## config.mk

```make
export PLATFORM = ihp-sg13g2
export DESIGN_NAME = tx_frame_scheduler_flat
export DESIGN_NICKNAME = d
export VERILOG_FILES = /design/src/rtl/tx_frame_pkg.sv /design/src/rtl/tx_frame_scheduler_if.sv /design/src/rtl/tx_frame_scheduler_rr_arbiter.sv /design/src/rtl/tx_frame_scheduler.sv /design/src/flat_wrapper.sv
export SDC_FILE = /design/constraint.sdc
export NUM_CORES = 1
export LEC_CHECK = 0
export BUFFER_PORTS_ARGS = -buffer_cell sg13g2_buf_2
export CORE_UTILIZATION = 50
export CTS_CLUSTER_DIAMETER = 30
export DETAILED_ROUTE_END_ITERATION = 10
export PLACE_DENSITY_LB_ADDON = 0.2
export SLEW_MARGIN = 20
export SYNTH_ARGS = -nofsm -noshare
export SYNTH_HDL_FRONTEND = slang
export SYNTH_SLANG_ARGS = --single-unit
```

## constraint.sdc

```tcl
create_clock -name clk -period 1.2 [get_ports clk]
set_input_delay 0.06 -clock clk [delete_from_list [all_inputs] [get_ports clk]]
set_output_delay 0.06 -clock clk [all_outputs]
set_load 0.05 [all_outputs]
```

## src/rtl/tx_frame_pkg.sv

```systemverilog
// Shared definitions for the tx frame scheduler slice.
// Contents: FSM state encoding, default SYNC byte, ID field width,
// frame overhead byte count and a byte-state helper.
// Optional feature macro: TX_FRAME_CHECKSUM_EN (adds the checksum byte).
package tx_frame_pkg;

  localparam int         ID_W         = 3;      // requester index width in the ID byte
  localparam logic [7:0] SYNC_DEFAULT = 8'hA5;

`ifdef TX_FRAME_CHECKSUM_EN
  localparam int FRAME_OVERHEAD = 4;            // SYNC, ID, LEN, CSUM
`else
  localparam int FRAME_OVERHEAD = 3;            // SYNC, ID, LEN
`endif

  typedef enum logic [3:0] {
    S_IDLE = 4'd0,
    S_ARB  = 4'd1,
    S_SYNC = 4'd2,
    S_ID   = 4'd3,
    S_LEN  = 4'd4,
    S_PAY  = 4'd5,
    S_CSUM = 4'd6,
    S_GAP  = 4'd7,
    S_DONE = 4'd8
  } state_t;

  // States in which a byte is on the wire (tx_enable_signal high).
  function automatic logic is_byte_state(input state_t s);
    return (s == S_SYNC) || (s == S_ID) || (s == S_LEN) || (s == S_PAY) || (s == S_CSUM);
  endfunction

endpackage

```

## src/rtl/tx_frame_scheduler_if.sv

```systemverilog
// Requester bus plus tx_uart byte link of the frame scheduler.
//   req_valid/req_len/req_data  : per-requester frame offer (len, data are 8 bits per lane)
//   req_data_ready/grant        : pop strobe and one-hot frame owner
//   tx_enable_signal/tx_data    : byte launch towards tx_uart
//   tx_done_signal              : end-of-byte pulse from tx_uart
// slave modport = scheduler side, master modport = requesters + tx_uart side.
interface tx_frame_scheduler_if #(parameter int N_REQ = 2) ();
  logic [N_REQ-1:0]       req_valid;
  logic [N_REQ-1:0][7:0]  req_len;
  logic [N_REQ-1:0][7:0]  req_data;
  logic [N_REQ-1:0]       req_data_ready;
  logic [N_REQ-1:0]       grant;
  logic                   tx_enable_signal;
  logic [7:0]             tx_data;
  logic                   tx_done_signal;

  modport slave (
    input  req_valid, req_len, req_data, tx_done_signal,
    output req_data_ready, grant, tx_enable_signal, tx_data
  );

  modport master (
    output req_valid, req_len, req_data, tx_done_signal,
    input  req_data_ready, grant, tx_enable_signal, tx_data
  );
endinterface

```

## src/rtl/tx_frame_scheduler_rr_arbiter.sv

```systemverilog
// Round-robin arbiter: searches from rr_ptr upward (wrapping) for the first
// requester and reports it combinationally; the pointer moves past the
// winner only on an en strobe with a valid winner.
//   clk, rst (async active-low), en : strobe that commits the grant
//   req                             : request vector
//   gnt / idx / found               : one-hot winner, its index, any winner
module rr_arbiter
  import tx_frame_pkg::*;
#(
  parameter int N_REQ = 2
) (
  input  logic             clk,
  input  logic             rst,
  input  logic             en,
  input  logic [N_REQ-1:0] req,
  output logic [N_REQ-1:0] gnt,
  output logic [ID_W-1:0]  idx,
  output logic             found
);

  logic [ID_W-1:0] rr_ptr;

  // k is the distance from rr_ptr; the first hit in k order wins.
  always_comb begin
    found = 1'b0;
    idx   = '0;
    gnt   = '0;
    for (int k = 0; k < N_REQ; k++)
      for (int j = 0; j < N_REQ; j++)
        if (!found && req[j] && (((int'(rr_ptr) + k) % N_REQ) == j)) begin
          found  = 1'b1;
          idx    = ID_W'(j);
          gnt[j] = 1'b1;
        end
  end

  always_ff @(posedge clk or negedge rst) begin
    if (!rst)
      rr_ptr <= '0;
    else if (en && found)
      rr_ptr <= (idx == ID_W'(N_REQ - 1)) ? '0 : idx + 1'b1;
  end

endmodule

```

## src/rtl/tx_frame_scheduler.sv

```systemverilog
// Shares one tx_uart among N_REQ frame requesters. Each granted frame goes
// out as SYNC, ID, LEN, payload[LEN] (+ checksum when TX_FRAME_CHECKSUM_EN
// is defined), with GAP_CYC idle clocks after every byte except the last.
//   clk, rst (async active-low)
//   bus (slave)  : requester bus and tx_uart enable/data/done link
//   busy         : frame owned, from grant through frame_done
//   frame_done   : one-cycle pulse after the last byte's tx_done_signal
module tx_frame_scheduler
  import tx_frame_pkg::*;
#(
  parameter int         N_REQ     = 2,
  parameter logic [7:0] SYNC_BYTE = SYNC_DEFAULT,
  parameter int         GAP_CYC   = 2
) (
  input  logic                 clk,
  input  logic                 rst,
  tx_frame_scheduler_if.slave  bus,
  output logic                 busy,
  output logic                 frame_done
);

  localparam int GW = $clog2(GAP_CYC + 1);

`ifdef TX_FRAME_CHECKSUM_EN
  localparam state_t LAST_ST = S_CSUM;
`else
  localparam state_t LAST_ST = S_DONE;
`endif

  state_t           state, nxt_st, follow, after_q;
  logic [N_REQ-1:0] grant_q, arb_gnt;
  logic [ID_W-1:0]  win_q, arb_idx;
  logic             arb_found, launch_q;
  logic [7:0]       len_q, cnt_q, byte_q, cur_byte, sel_data, arb_len;
  logic [GW-1:0]    gap_q;
`ifdef TX_FRAME_CHECKSUM_EN
  logic [7:0]       csum_q;
`endif

  rr_arbiter #(.N_REQ(N_REQ)) u_arb (
    .clk   (clk),
    .rst   (rst),
    .en    (state == S_ARB),
    .req   (bus.req_valid),
    .gnt   (arb_gnt),
    .idx   (arb_idx),
    .found (arb_found)
  );

  // Lane muxes: winner's live payload byte and the arbitration winner's length.
  always_comb begin
    sel_data = '0;
    arb_len  = '0;
    for (int i = 0; i < N_REQ; i++) begin
      if (win_q == ID_W'(i))   sel_data = bus.req_data[i];
      if (arb_idx == ID_W'(i)) arb_len  = bus.req_len[i];
    end
  end

  // Byte that follows the current one. cnt_q still holds the count
  // including the byte in flight, so 1 means this is the last payload byte.
  always_comb begin
    follow = S_DONE;
    case (state)
      S_SYNC:  follow = S_ID;
      S_ID:    follow = S_LEN;
      S_LEN:   follow = (len_q != 8'd0) ? S_PAY : LAST_ST;
      S_PAY:   follow = (cnt_q != 8'd1) ? S_PAY : LAST_ST;
      default: follow = S_DONE;
    endcase
  end

  // State register
  always_ff @(posedge clk or negedge rst) begin
    if (!rst) state <= S_IDLE;
    else      state <= nxt_st;
  end

  // Next state; tx_done_signal only counts while a byte is on the wire.
  always_comb begin
    nxt_st = state;
    case (state)
      S_IDLE: if (|bus.req_valid) nxt_st = S_ARB;
      S_ARB:  nxt_st = arb_found ? S_SYNC : S_IDLE;
      S_GAP:  if (gap_q == '0) nxt_st = after_q;
      S_DONE: nxt_st = S_IDLE;
      default:
        if (is_byte_state(state) && bus.tx_done_signal)
          nxt_st = (follow == S_DONE) ? S_DONE : S_GAP;
    endcase
  end

  // Frame datapath
  always_ff @(posedge clk or negedge rst) begin
    if (!rst) begin
      grant_q  <= '0;
      win_q    <= '0;
      len_q    <= '0;
      cnt_q    <= '0;
      byte_q   <= '0;
      launch_q <= 1'b0;
      gap_q    <= '0;
      after_q  <= S_IDLE;
`ifdef TX_FRAME_CHECKSUM_EN
      csum_q   <= '0;
`endif
    end else begin
      launch_q <= is_byte_state(nxt_st) && (nxt_st != state);
      // Freeze the launched byte; PAY's source may move on after the pop.
      if (launch_q) byte_q <= cur_byte;
      if (state == S_ARB && arb_found) begin
        grant_q <= arb_gnt;
        win_q   <= arb_idx;
        len_q   <= arb_len;
        cnt_q   <= arb_len;
      end else if (state == S_DONE) begin
        grant_q <= '0;
      end
      if (nxt_st == S_GAP && state != S_GAP) begin
        gap_q   <= GW'(GAP_CYC - 1);
        after_q <= follow;
      end else if (state == S_GAP && gap_q != '0) begin
        gap_q   <= gap_q - 1'b1;
      end
      if (state == S_PAY && bus.tx_done_signal) cnt_q <= cnt_q - 8'd1;
`ifdef TX_FRAME_CHECKSUM_EN
      if (state == S_ARB)
        csum_q <= '0;
      else if (launch_q && (state == S_ID || state == S_LEN || state == S_PAY))
        csum_q <= csum_q + cur_byte;
`endif
    end
  end

  // Outputs
  always_comb begin
    cur_byte = '0;
    case (state)
      S_SYNC: cur_byte = SYNC_BYTE;
      S_ID:   cur_byte = 8'(win_q);
      S_LEN:  cur_byte = len_q;
      S_PAY:  cur_byte = sel_data;
`ifdef TX_FRAME_CHECKSUM_EN
      S_CSUM: cur_byte = csum_q;
`endif
      default: cur_byte = '0;
    endcase
    bus.tx_enable_signal = is_byte_state(state);
    bus.tx_data          = !is_byte_state(state) ? 8'd0 : (launch_q ? cur_byte : byte_q);
    bus.req_data_ready   = (state == S_PAY && launch_q) ? grant_q : '0;
    bus.grant            = grant_q;
    busy                 = |grant_q;
    frame_done           = (state == S_DONE);
  end

endmodule

```

## src/flat_wrapper.sv

```systemverilog
// flat-port wrapper written by rule: the top's interface ports become plain ports
module tx_frame_scheduler_flat import tx_frame_pkg::*;
#(
  parameter int         N_REQ     = 2,
  parameter logic [7:0] SYNC_BYTE = SYNC_DEFAULT,
  parameter int         GAP_CYC   = 2
)
  (clk, rst, busy, frame_done, bus_req_valid, bus_req_len, bus_req_data, bus_tx_done_signal, bus_req_data_ready, bus_grant, bus_tx_enable_signal, bus_tx_data);
  tx_frame_scheduler_if #(.N_REQ(N_REQ)) bus_i ();
  input  logic clk;
  input  logic rst;
  output logic busy;
  output logic frame_done;
  input wire logic [$bits(bus_i.req_valid)-1:0] bus_req_valid;
  input wire logic [$bits(bus_i.req_len)-1:0] bus_req_len;
  input wire logic [$bits(bus_i.req_data)-1:0] bus_req_data;
  input wire logic [$bits(bus_i.tx_done_signal)-1:0] bus_tx_done_signal;
  output wire logic [$bits(bus_i.req_data_ready)-1:0] bus_req_data_ready;
  output wire logic [$bits(bus_i.grant)-1:0] bus_grant;
  output wire logic [$bits(bus_i.tx_enable_signal)-1:0] bus_tx_enable_signal;
  output wire logic [$bits(bus_i.tx_data)-1:0] bus_tx_data;
  assign bus_i.req_valid = bus_req_valid;
  assign bus_i.req_len = bus_req_len;
  assign bus_i.req_data = bus_req_data;
  assign bus_i.tx_done_signal = bus_tx_done_signal;
  assign bus_req_data_ready = bus_i.req_data_ready;
  assign bus_grant = bus_i.grant;
  assign bus_tx_enable_signal = bus_i.tx_enable_signal;
  assign bus_tx_data = bus_i.tx_data;
  tx_frame_scheduler #(.N_REQ(N_REQ), .SYNC_BYTE(SYNC_BYTE), .GAP_CYC(GAP_CYC)) u_core (.clk(clk), .rst(rst), .bus(bus_i), .busy(busy), .frame_done(frame_done));
endmodule
```

==> out/results.ini, run 1 <==
[critical_path]
path_class = reg2out
worst_ep_required_time_ns = 1.14
timing.critical_path.buf_inv = 2
cp-end-kind = primary output
setup.worst_path.start_class = register
critPathMaxFanout = 8
path_cells = buf_2 > or2_1 > nor2_2 > nand2_2 > a21oi_2 > a21o_1 > and2_1 > buf_8
reg2reg_slack_ns = -0.08
path_delay_family = simple AND/OR/NAND/NOR gates
cpPeakStageDelay_ns = 0.20
crit_slowest_cell = dfrbpq_2
cp.arrival_ns = 1.25

[clock_tree]
cts_root_buf = buf_4
htree_levels = 3
max-clock-path-buffers = 2
hold_buffers = 0
cts_tree = built
clkSinkCount = 39
cts.clk_slew.worst_paths_ns = 0.04
numCtsBuffers = 9
clk_latency_ns = 0.23

[placed_design]
portBuffers = 51
hpwl_um = 7370
dp_worst_setup_slack_ns = -0.117
place.gp.congestion = 0.498
post_dp_cell_area_sq_mm = 0.00503

[floorplan]
core_sq_mm = 0.00780
io_pins = 52
die_x_um = 125
nWellTaps = 0
initial_core_util_pct = 52.4
die_h_um = 125
die-area_sq_mm = 0.0157
placementRows = 23

[final_layout]
nNetsFinal = 464
syn_to_final_growth_pct = 41.5
antenna_cells = 0
stdcell_area_sq_mm = 0.00579
drive_gt1_share_pct = 29.1

[synth]
syn_inst = 266
synthSimpleGateAreaFrac_pct = 25.7
yosys.area_share.xor_xnor_pct = 0
synth_compound_area_share_pct = 16.8
synthTopCellsByArea = dfrbpq_1 (47%), o21ai_1 (6.9%), mux2_1 (5.3%)
yosysTopAreaCell = dfrbpq_1
netlist.area_leader.share_pct = 46.7
synth_area_sq_mm = 0.00409
seq_area_frac_synth_pct = 46.7
ys_warn_count = 1
synth.mux.area_fraction_pct = 5.32
synthDistinctLibCells = 29
ys_ff_latch = 39
avgSynthCellArea_sq_um = 15.4
synth_comb_area_leader = simple AND/OR/NAND/NOR gates
synth_nets = 303

[drt]
vias = 2496
routed_via_density = 5.86
first_pass_iters = 6
ant_nets = 0
wire_per_inst_um = 23.0
drt_wl_total_um = 9820
dr.first_iter.drc_count = 222
drc = 0

[timing]
slew_violations = 0
layout_setup_ws_ns = -0.109
fmax_mhz = 764
worst_pin_slew_ns = 0.248
clock_skew_ns = 0.00963
finalSetupViolCount = 12
layout_min_cycle_time_ns = 1.31
drv_fanout = 0
finalHoldViolations = 0
rsz0062_at_grt = yes
fin_crit_sh_pct = 109
relSlewSlack_pct = 90.1

[power]
leakage_nw = 171
ir_drop_v = 0.00800
power_density_mw_per_mm2 = 400

[outcome]
status = complete, but fails checks
violations = setup timing

[global_route]
grt_max_degree = 9
grt_pass1_vias = 2533
grt.total_usage_pct = 8.56
grt_pass1_wl_um = 15000
antenna_found_initial = 0
grt_overflow_total = 0

[run]
drv_cap = 0

[hold_path]
hold_path_class = in2reg

## cell families (layout without fill, tap and decap cells)
kind of cell           Yosys count  count (layout)
AND/OR/NAND/NOR                117             117
multiplexers                    12              12
flip-flops                      39              39
AO/OA/AOI/OAI                   69              69
buffers and inverters           29             189
## layout make-up
class                      instances  area [sq um]
inverter                          17          96.2
clock inverter                     1          5.44
clock buffer                       9           131
sequential                        39          1920
timing repair buffer             162          1550
multi-input combinational        198          2080
fill                             347          2020
## report_power, final
group	switching [mW]	internal, mW
logic	0.0356	0.0422
clock network	0.290	0.277
registers	0	1.67
## final timing paths
check,start,cells after the start,end
worst min-delay path,bus_req_len[8],3,u_core.len_q[0]
worst min register to register,u_core.after_q[3],1,u_core.after_q[3]
max in group asynchronous,rst,3,u_core.after_q[0]
worst max-delay path,u_core.state[1],8,bus_tx_data[2]
worst max register to register,u_core.state[2],8,u_core.cnt_q[7]
min in group asynchronous,rst,1,u_core.cnt_q[7]
## per-layer routing
metal	global-route usage, %	vias to the layer above	wire length [um]
Metal1	-	1286	-
Metal2	21.0	1126	5090
Metal3	14.0	84	4320
Metal4	0.0909	0	410
Metal5	0	-	0
## registers in the layout (all words and copies together) (netlist names)
| signal | count |
|---|---|
| u_core.len_q | 8 |
| u_core.cnt_q | 8 |
| u_core.launch_q | 1 |
| u_core.state | 4 |
| u_core.gap_q | 2 |
| u_core.bus.grant | 2 |
| u_core.u_arb.rr_ptr | 1 |
| u_core.byte_q | 8 |
| u_core.win_q | 1 |
| u_core.after_q | 4 |
## synth_stat cells
library cell	instances
a221oi_1	1
and2_1	14
mux2_1	12
nand3_1	18
nor2b_2	2
nor2b_1	9
o21ai_1	31
or4_1	1
nor2_2	3
nand3b_1	2
a21oi_1	13
dfrbpq_1	39
inv_1	17
or2_1	9
and4_1	1
nand4_1	4
a22oi_1	17
nor4_1	4
nor3_1	5
buf_2	3
buf_1	8
nand2b_2	1
nand2_1	18
nand2b_1	3
buf_16	1
or2_2	1
nor2_1	20
a21o_1	7
and3_1	2
## layout by cell type (no fill, tap or decap), types with 3 or more instances in the layout
| cell type | instances |
|---|---|
| and2_2 | 3 |
| buf_1 | 85 |
| nand4_1 | 4 |
| a22oi_1 | 17 |
| nor4_2 | 3 |
| nor3_2 | 4 |
| a21oi_1 | 9 |
| o21ai_1 | 31 |
| a21oi_2 | 4 |
| inv_1 | 16 |
| dfrbpq_1 | 33 |
| and2_1 | 11 |
| buf_8 | 16 |
| dfrbpq_2 | 6 |
| buf_2 | 60 |
| nor2b_1 | 9 |
| nor2_2 | 9 |
| nor2_1 | 14 |
| mux2_1 | 12 |
| nand3_1 | 18 |
| a21o_1 | 7 |
| or2_1 | 9 |
| buf_4 | 10 |
| nand2_1 | 16 |
## stage by stage
stage,utilization [%],total power [mW],hold slack [ns],cells,setup TNS (ns)
after floorplan,-,1.70,0.157,266,-0.0437
after global placement,64.5,1.77,0.254,379,-0.542
after detailed placement,64.5,1.77,0.251,379,-0.588
after CTS,72.0,2.34,0.0113,418,-0.843
after global routing,74.2,2.39,0.0331,426,-2.73
final,74.2,2.32,0.0424,426,-0.965
## worst register-to-register path: stages (launching register included)
cell and delay, ns:
dfrbpq_2 0.20, buf_1 0.07, nor2b_2 0.11, nand4_1 0.15, or4_1 0.21, or2_1 0.13, or2_1 0.12, mux2_1 0.14
o21ai_1 0.04
## timing repair
item,4_1_cts,5_1_grt
setup buffers,29,18
cloned,0,0
pin swaps,21,34
gates resized for setup,40,26
setup endpoints to repair,34,39
Power figures use the tool's default switching activity.
==> run 2, diff against run 1 <==
--- a/config.mk
+++ b/config.mk
@@ -5,10 +5,10 @@
 export SDC_FILE = /design/constraint.sdc
 export NUM_CORES = 1
 export LEC_CHECK = 0
-export BUFFER_PORTS_ARGS = -buffer_cell sg13g2_buf_2
-export CORE_UTILIZATION = 50
+export CORE_UTILIZATION = 56
 export CTS_CLUSTER_DIAMETER = 30
 export DETAILED_ROUTE_END_ITERATION = 10
+export DONT_BUFFER_PORTS = 1
 export PLACE_DENSITY_LB_ADDON = 0.2
 export SLEW_MARGIN = 20
 export SYNTH_ARGS = -nofsm -noshare
==> out/results.ini, run 2 (synthesis gave the netlist of run 1 again) <==
[global_route]
grt.total_usage_pct = 9.09  ; was 8.56%
grt_max_degree = 40  ; was 9
antenna_found_initial = 0  ; unchanged
grt_overflow_total = 0  ; unchanged
grt_pass1_vias = 2351  ; was 2533
grt_pass1_wl_um = 14500  ; was 15000 um

[power]
ir_drop_v = 0.00465  ; was 0.00800 V
p_total_mw = 2.30  ; was 2.32 mW
leakage_nw = 139  ; was 171 nW
power_density_mw_per_mm2 = 411  ; was 400 mW/mm^2

[timing]
finalHoldViolations = 0  ; unchanged
layout_setup_ws_ns = -0.145  ; was -0.109 ns
layout_min_cycle_time_ns = 1.34  ; was 1.31 ns
slew_violations = 0  ; unchanged
drv_fanout = 0  ; unchanged
worst_pin_slew_ns = 0.299  ; was 0.248 ns
clock_skew_ns = 0.00660  ; was 0.00963 ns
rsz0062_at_grt = yes  ; unchanged
finalSetupViolCount = 21  ; was 12
fin_crit_sh_pct = 112  ; was 109%
relSlewSlack_pct = 88.1  ; was 90.1%
fmax_mhz = 744  ; was 764 MHz

[final_layout]
stdcell_area_sq_mm = 0.00559  ; was 0.00579 sq mm
drive_gt1_share_pct = 22.6  ; was 29.1%
syn_to_final_growth_pct = 36.5  ; was 41.5%
final_cell_mix = buf_1 (84), dfrbpq_1 (34), o21ai_1 (31), buf_8 (21), nand3_1 (18)  ; was buf_1 (85), buf_2 (60), dfrbpq_1 (33), o21ai_1 (31), nand3_1 (18)
fillers = 285  ; was 347
final_common_cell = buf_1  ; unchanged
antenna_cells = 0  ; unchanged
nNetsFinal = 428  ; was 464
utilization_pct = 79.1  ; was 74.2%
multiInputGateArea_sq_mm = 0.00210  ; was 0.00208 sq mm
top_regs = u_core.byte_q x8, u_core.cnt_q x8, u_core.len_q x8  ; unchanged
register_area_sq_mm = 0.00192  ; about the same

[outcome]
status = complete, but fails checks  ; unchanged
violations = setup timing  ; unchanged

[clock_tree]
clk_latency_ns = 0.23  ; about the same
clkSinkCount = 39  ; unchanged
max-clock-path-buffers = 2  ; unchanged
cts_root_buf = buf_4  ; unchanged
htree_levels = 3  ; unchanged
numCtsBuffers = 9  ; unchanged
cts_tree = built  ; unchanged
cts.clk_slew.worst_paths_ns = 0.05  ; was 0.04 ns

[placed_design]
place.gp.congestion = 0.507  ; was 0.498
hpwl_um = 6740  ; was 7370 um
portBuffers = 0  ; was 51
post_dp_cell_area_sq_mm = 0.00476  ; was 0.00503 sq mm
dp_worst_setup_slack_ns = -0.128  ; was -0.117 ns

[floorplan]
core_sq_mm = 0.00707  ; was 0.00780 sq mm
die_x_um = 120  ; was 125 um
nWellTaps = 0  ; unchanged
die-area_sq_mm = 0.0145  ; was 0.0157 sq mm
placementRows = 22  ; was 23
io_pins = 52  ; unchanged
die_h_um = 120  ; was 125 um
initial_core_util_pct = 57.9  ; was 52.4%

[critical_path]
crit_top_cell = or2_1
cp.arrival_ns = 1.46  ; was 1.25 ns
path_cells = buf_2 > nor2b_2 > nand4_1 > or4_1 > or2_1 > or2_1 > mux2_1 > o21ai_1  ; was buf_2 > or2_1 > nor2_2 > nand2_2 > a21oi_2 > a21o_1 > and2_1 > buf_8
timing.critical_path.buf_inv = 1  ; was 2
cpPeakStageDelay_ns = 0.21  ; was 0.20 ns
path_delay_family = simple AND/OR/NAND/NOR gates  ; unchanged
crit_slowest_cell = or4_1  ; was dfrbpq_2
critPathMaxFanout = 2  ; was 8
setup.worst_path.start_class = register  ; unchanged
path_class = reg2reg  ; was reg2out
cp-end-kind = register  ; was primary output
worst_ep_required_time_ns = 1.31  ; was 1.14 ns

[drt]
ant_nets = 0  ; unchanged
routed_via_density = 6.62  ; was 5.86
drt_wl_total_um = 10800  ; was 9820 um
dr.first_iter.drc_count = 271  ; was 222
drc = 0  ; unchanged
vias = 2580  ; was 2496
first_pass_iters = 4  ; was 6
wire_per_inst_um = 27.7  ; was 23.0 um

[run]
drv_cap = 0  ; unchanged

[hold_path]
hold_path_class = in2reg  ; unchanged

## run 2: worst paths after layout
kind / start / end / slack [ns] / cells past startpoint
setup / recovery: u_core.state[2] / u_core.cnt_q[7] / -0.14 / 8
hold / removal: bus_req_len[13] / u_core.cnt_q[5] / 0.02 / 2
setup reg to reg: u_core.state[2] / u_core.cnt_q[7] / -0.14 / 8
hold reg to reg: u_core.after_q[3] / u_core.after_q[3] / 0.28 / 1
max in group asynchronous: rst / u_core.byte_q[3] / 0.36 / 3
min in group asynchronous: rst / u_core.len_q[6] / 0.53 / 2
## run 2: timing repair
action,in CTS,in global routing
hold buffers,3,1
setup buffers,25,23
hold endpoints to repair,42,2
resized for setup,27,31
endpoints found under the setup margin,29,36
pin swaps,26,34
## run 2: final cells by class
cell class                 count  area share [%]
multi-input combinational    198            37.7
sequential                    39            34.4
timing repair buffer         126            23.8
clock buffer                   9            2.34
inverter                      17            1.72
clock inverter                 1          0.0974
## run 2: stage by stage
| step | hold slack [ns] | instances | setup TNS, ns |
|---|---|---|---|
| floorplan | 0.157 | 266 | -0.0437 |
| global placement | 0.170 | 331 | -0.0837 |
| finish | 0.0191 | 390 | -1.61 |
| detailed placement | 0.171 | 331 | -0.238 |
| CTS | 0.00149 | 367 | -4.73 |
| global route | 0.00314 | 390 | -3.17 |
## run 2: worst register-to-register path, stage by stage (launching register included)
cell      delay [ns]
dfrbpq_2        0.20
buf_2           0.09
nor2b_2         0.13
nand4_1         0.18
or4_1           0.21
or2_1           0.12
or2_1           0.13
mux2_1          0.15
o21ai_1         0.05
## run 2: per-layer routing
metal / routed length, um / GRT usage [%]
Metal5: 13 / 0
Metal3: 4570 / 14.5
Metal4: 903 / 0.198
Metal2: 5300 / 22.6
## run 2: report_power, final
group          internal (mW)  switching, mW  total [mW]
combinational         0.0198         0.0263      0.0461
sequential              1.67              0        1.67
clock                  0.277          0.300       0.577
==> run 3, diff against run 2 <==
--- a/config.mk
+++ b/config.mk
@@ -9,6 +9,7 @@
 export CTS_CLUSTER_DIAMETER = 30
 export DETAILED_ROUTE_END_ITERATION = 10
 export DONT_BUFFER_PORTS = 1
+export MAX_ROUTING_LAYER = Metal4
 export PLACE_DENSITY_LB_ADDON = 0.2
 export SLEW_MARGIN = 20
 export SYNTH_ARGS = -nofsm -noshare
==> out/results.ini, run 3 (synthesis gave the netlist of run 1 again) <==
[global_route]
grt_overflow_total = 0  ; unchanged
antenna_found_initial = 0  ; unchanged
grt_pass1_wl_um = 14600  ; was 14500 um
grt_pass1_vias = 2353  ; was 2351
grt_max_degree = 40  ; unchanged
grt.total_usage_pct = 12.6  ; was 9.09%

[timing]
finalSetupViolCount = 20  ; was 21
clock_skew_ns = 0.00517  ; was 0.00660 ns
layout_setup_ws_ns = -0.128  ; was -0.145 ns
finalHoldViolations = 0  ; unchanged
layout_min_cycle_time_ns = 1.33  ; was 1.34 ns
finalHoldWorstSlack_ns = 0.0149  ; was 0.0191 ns
drv_fanout = 0  ; unchanged
fin_crit_sh_pct = 111  ; was 112%
worst_pin_slew_ns = 0.294  ; was 0.299 ns
fmax_mhz = 753  ; was 744 MHz
setup-tns-final_ns = -1.41  ; was -1.61 ns
rsz0062_at_grt = yes  ; unchanged
slew_violations = 0  ; unchanged
relSlewSlack_pct = 88.3  ; was 88.1%

[critical_path]
crit_top_cell = or2_1  ; unchanged
reg2reg_slack_ns = -0.13  ; was -0.14 ns
cp.arrival_ns = 1.43  ; was 1.46 ns
path_delay_family = simple AND/OR/NAND/NOR gates  ; unchanged
cp-startpoint = u_core.state[2]  ; unchanged
cp-end-kind = register  ; unchanged
worst-r2r-cell-count = 8  ; unchanged
setup.worst_path.start_class = register  ; unchanged
timing.critical_path.buf_inv = 1  ; unchanged
r2r-end = u_core.cnt_q[7]  ; unchanged
path_class = reg2reg  ; unchanged
critPathMaxFanout = 2  ; unchanged
cp_num_cells = 8  ; unchanged
cpPeakStageDelay_ns = 0.21  ; about the same
crit_slowest_cell = or4_1  ; unchanged
r2r-start = u_core.state[2]  ; unchanged
path_cells = buf_2 > nor2b_2 > nand4_1 > or4_1 > or2_1 > or2_1 > mux2_1 > o21ai_1  ; unchanged
worst_ep_required_time_ns = 1.31  ; about the same
cp-endpoint = u_core.cnt_q[7]  ; unchanged

[power]
comb_power_share_pct = 2.0  ; about the same
clkPwrFrac_pct = 24.9  ; was 25.2%
switchingPower_mw = 0.317  ; was 0.326 mW
power.internal_mw = 1.97  ; about the same
leakage_nw = 140  ; was 139 nW
power_density_mw_per_mm2 = 409  ; was 411 mW/mm^2
ir_drop_v = 0.00590  ; was 0.00465 V
p_seq_share_pct = 73.1  ; was 72.8%
swShare_pct = 13.9  ; was 14.2%

[placed_design]
portBuffers = 0  ; unchanged
hpwl_um = 6740  ; unchanged
place.gp.congestion = 0.630  ; was 0.507
placedCellCount = 331  ; unchanged

[drt]
drc = 0  ; unchanged
vias = 2483  ; was 2580
routed_via_density = 6.35  ; was 6.62
ant_nets = 0  ; unchanged
wire_per_inst_um = 26.2  ; was 27.7 um
dr.first_iter.drc_count = 214  ; was 271
drt_wl_total_um = 10200  ; was 10800 um
first_pass_iters = 4  ; unchanged

[floorplan]
core_sq_mm = 0.00707  ; unchanged
initial_core_util_pct = 57.9  ; unchanged
die_h_um = 120  ; unchanged
nWellTaps = 0  ; unchanged
io_pins = 52  ; unchanged
placementRows = 22  ; unchanged
die-area_sq_mm = 0.0145  ; unchanged
die_x_um = 120  ; unchanged

[final_layout]
syn_to_final_growth_pct = 36.7  ; was 36.5%
final_common_cell = buf_1  ; unchanged
utilization_pct = 79.2  ; was 79.1%
stdcell_count = 391  ; was 390
drive_gt1_share_pct = 22.5  ; was 22.6%
antenna_cells = 0  ; unchanged
final_cell_mix = buf_1 (85), dfrbpq_1 (34), o21ai_1 (31), buf_8 (21), nand3_1 (18)  ; was buf_1 (84), dfrbpq_1 (34), o21ai_1 (31), buf_8 (21), nand3_1 (18)
nNetsFinal = 429  ; was 428
top_regs = u_core.byte_q x8, u_core.cnt_q x8, u_core.len_q x8  ; unchanged
fillers = 278  ; was 285

[clock_tree]
cts_root_buf = buf_4  ; unchanged
htree_levels = 3  ; unchanged
clkSinkCount = 39  ; unchanged
clk_latency_ns = 0.23  ; about the same
cts_tree = built  ; unchanged
max-clock-path-buffers = 2  ; unchanged
numCtsBuffers = 9  ; unchanged
cts.clk_slew.worst_paths_ns = 0.04  ; was 0.05 ns

[outcome]
violations = setup timing  ; unchanged
status = complete, but fails checks  ; unchanged

[hold_path]
hold_path_class = in2reg  ; unchanged

[run]
drv_cap = 0  ; unchanged

==> run 3: metrics by stage <==
stage / total power, mW / worst slack (ns) / instance area [sq um]
2_1_floorplan: 1.70 / -0.0437 / 4120
3_3_place_gp: 1.71 / -0.0624 / 4760
3_5_place_dp: 1.71 / -0.128 / 4760
4_1_cts: 2.29 / -0.105 / 5240
5_1_grt: 2.34 / -0.227 / 5590
6_report: 2.29 / -0.128 / 5590
==> run 3: worst min path at each step <==
stage                    start                   to  slack (ns)  cells past startpoint
2_1_floorplan              rst    u_core.after_q[0]        0.16                      0
3_3_place_gp               rst  u_core.bus.grant[0]        0.17                      0
3_5_place_dp               rst  u_core.bus.grant[0]        0.17                      0
4_1_cts         bus_req_len[5]      u_core.len_q[5]       0.001                      2
5_1_grt        bus_req_len[13]      u_core.cnt_q[5]     -0.0006                      2
6_report        bus_req_len[6]      u_core.len_q[6]        0.01                      2
==> run 3: worst reg2reg max path, delay by kind of cell (launching register included) <==
kind	cells	stage delay, ns
AO/OA/AOI/OAI	1	0.05
buffers and inverters	1	0.08
multiplexers	1	0.15
flip-flops	1	0.20
AND/OR/NAND/NOR	5	0.73
==> run 3: power groups by stage <==
stage          clock [mW]  sequential, mW  combinational [mW]
3_5_place_dp            0            1.69              0.0159
4_1_cts             0.579            1.67              0.0379
5_1_grt             0.624            1.67              0.0497
3_3_place_gp            0            1.69              0.0157
2_1_floorplan           0            1.69              0.0133
6_report            0.569            1.67              0.0454
==> run 3: cell type report <==
type                    count  area, sq um  share of cell area, %
clock inverters             1         5.44                 0.0973
multi-input cells         198         2100                   37.6
clock buffers               9          131                   2.34
inverters                  17         96.2                   1.72
repair buffers            127         1340                   23.9
flip-flops and latches     39         1920                   34.3
==> run 3: per-layer routing <==
layer / track usage (%) / part of all wire, % / vias to the layer above / routed length, um
Metal5: - / 0 / - / 0
Metal4: 0.198 / 6.8 / 0 / 695
Metal3: 14.5 / 43 / 144 / 4420
Metal2: 22.6 / 50 / 1125 / 5120
Metal1: - / - / 1214 / -
==> run 3: repair_timing <==
action                     in CTS  in global routing
pin swaps                      26                 29
resized for setup              27                 31
hold endpoints to repair       42                  2
setup buffers                  25                 23
hold buffers                    3                  1
cloned                          0                  0
setup endpoints to repair      29                 36
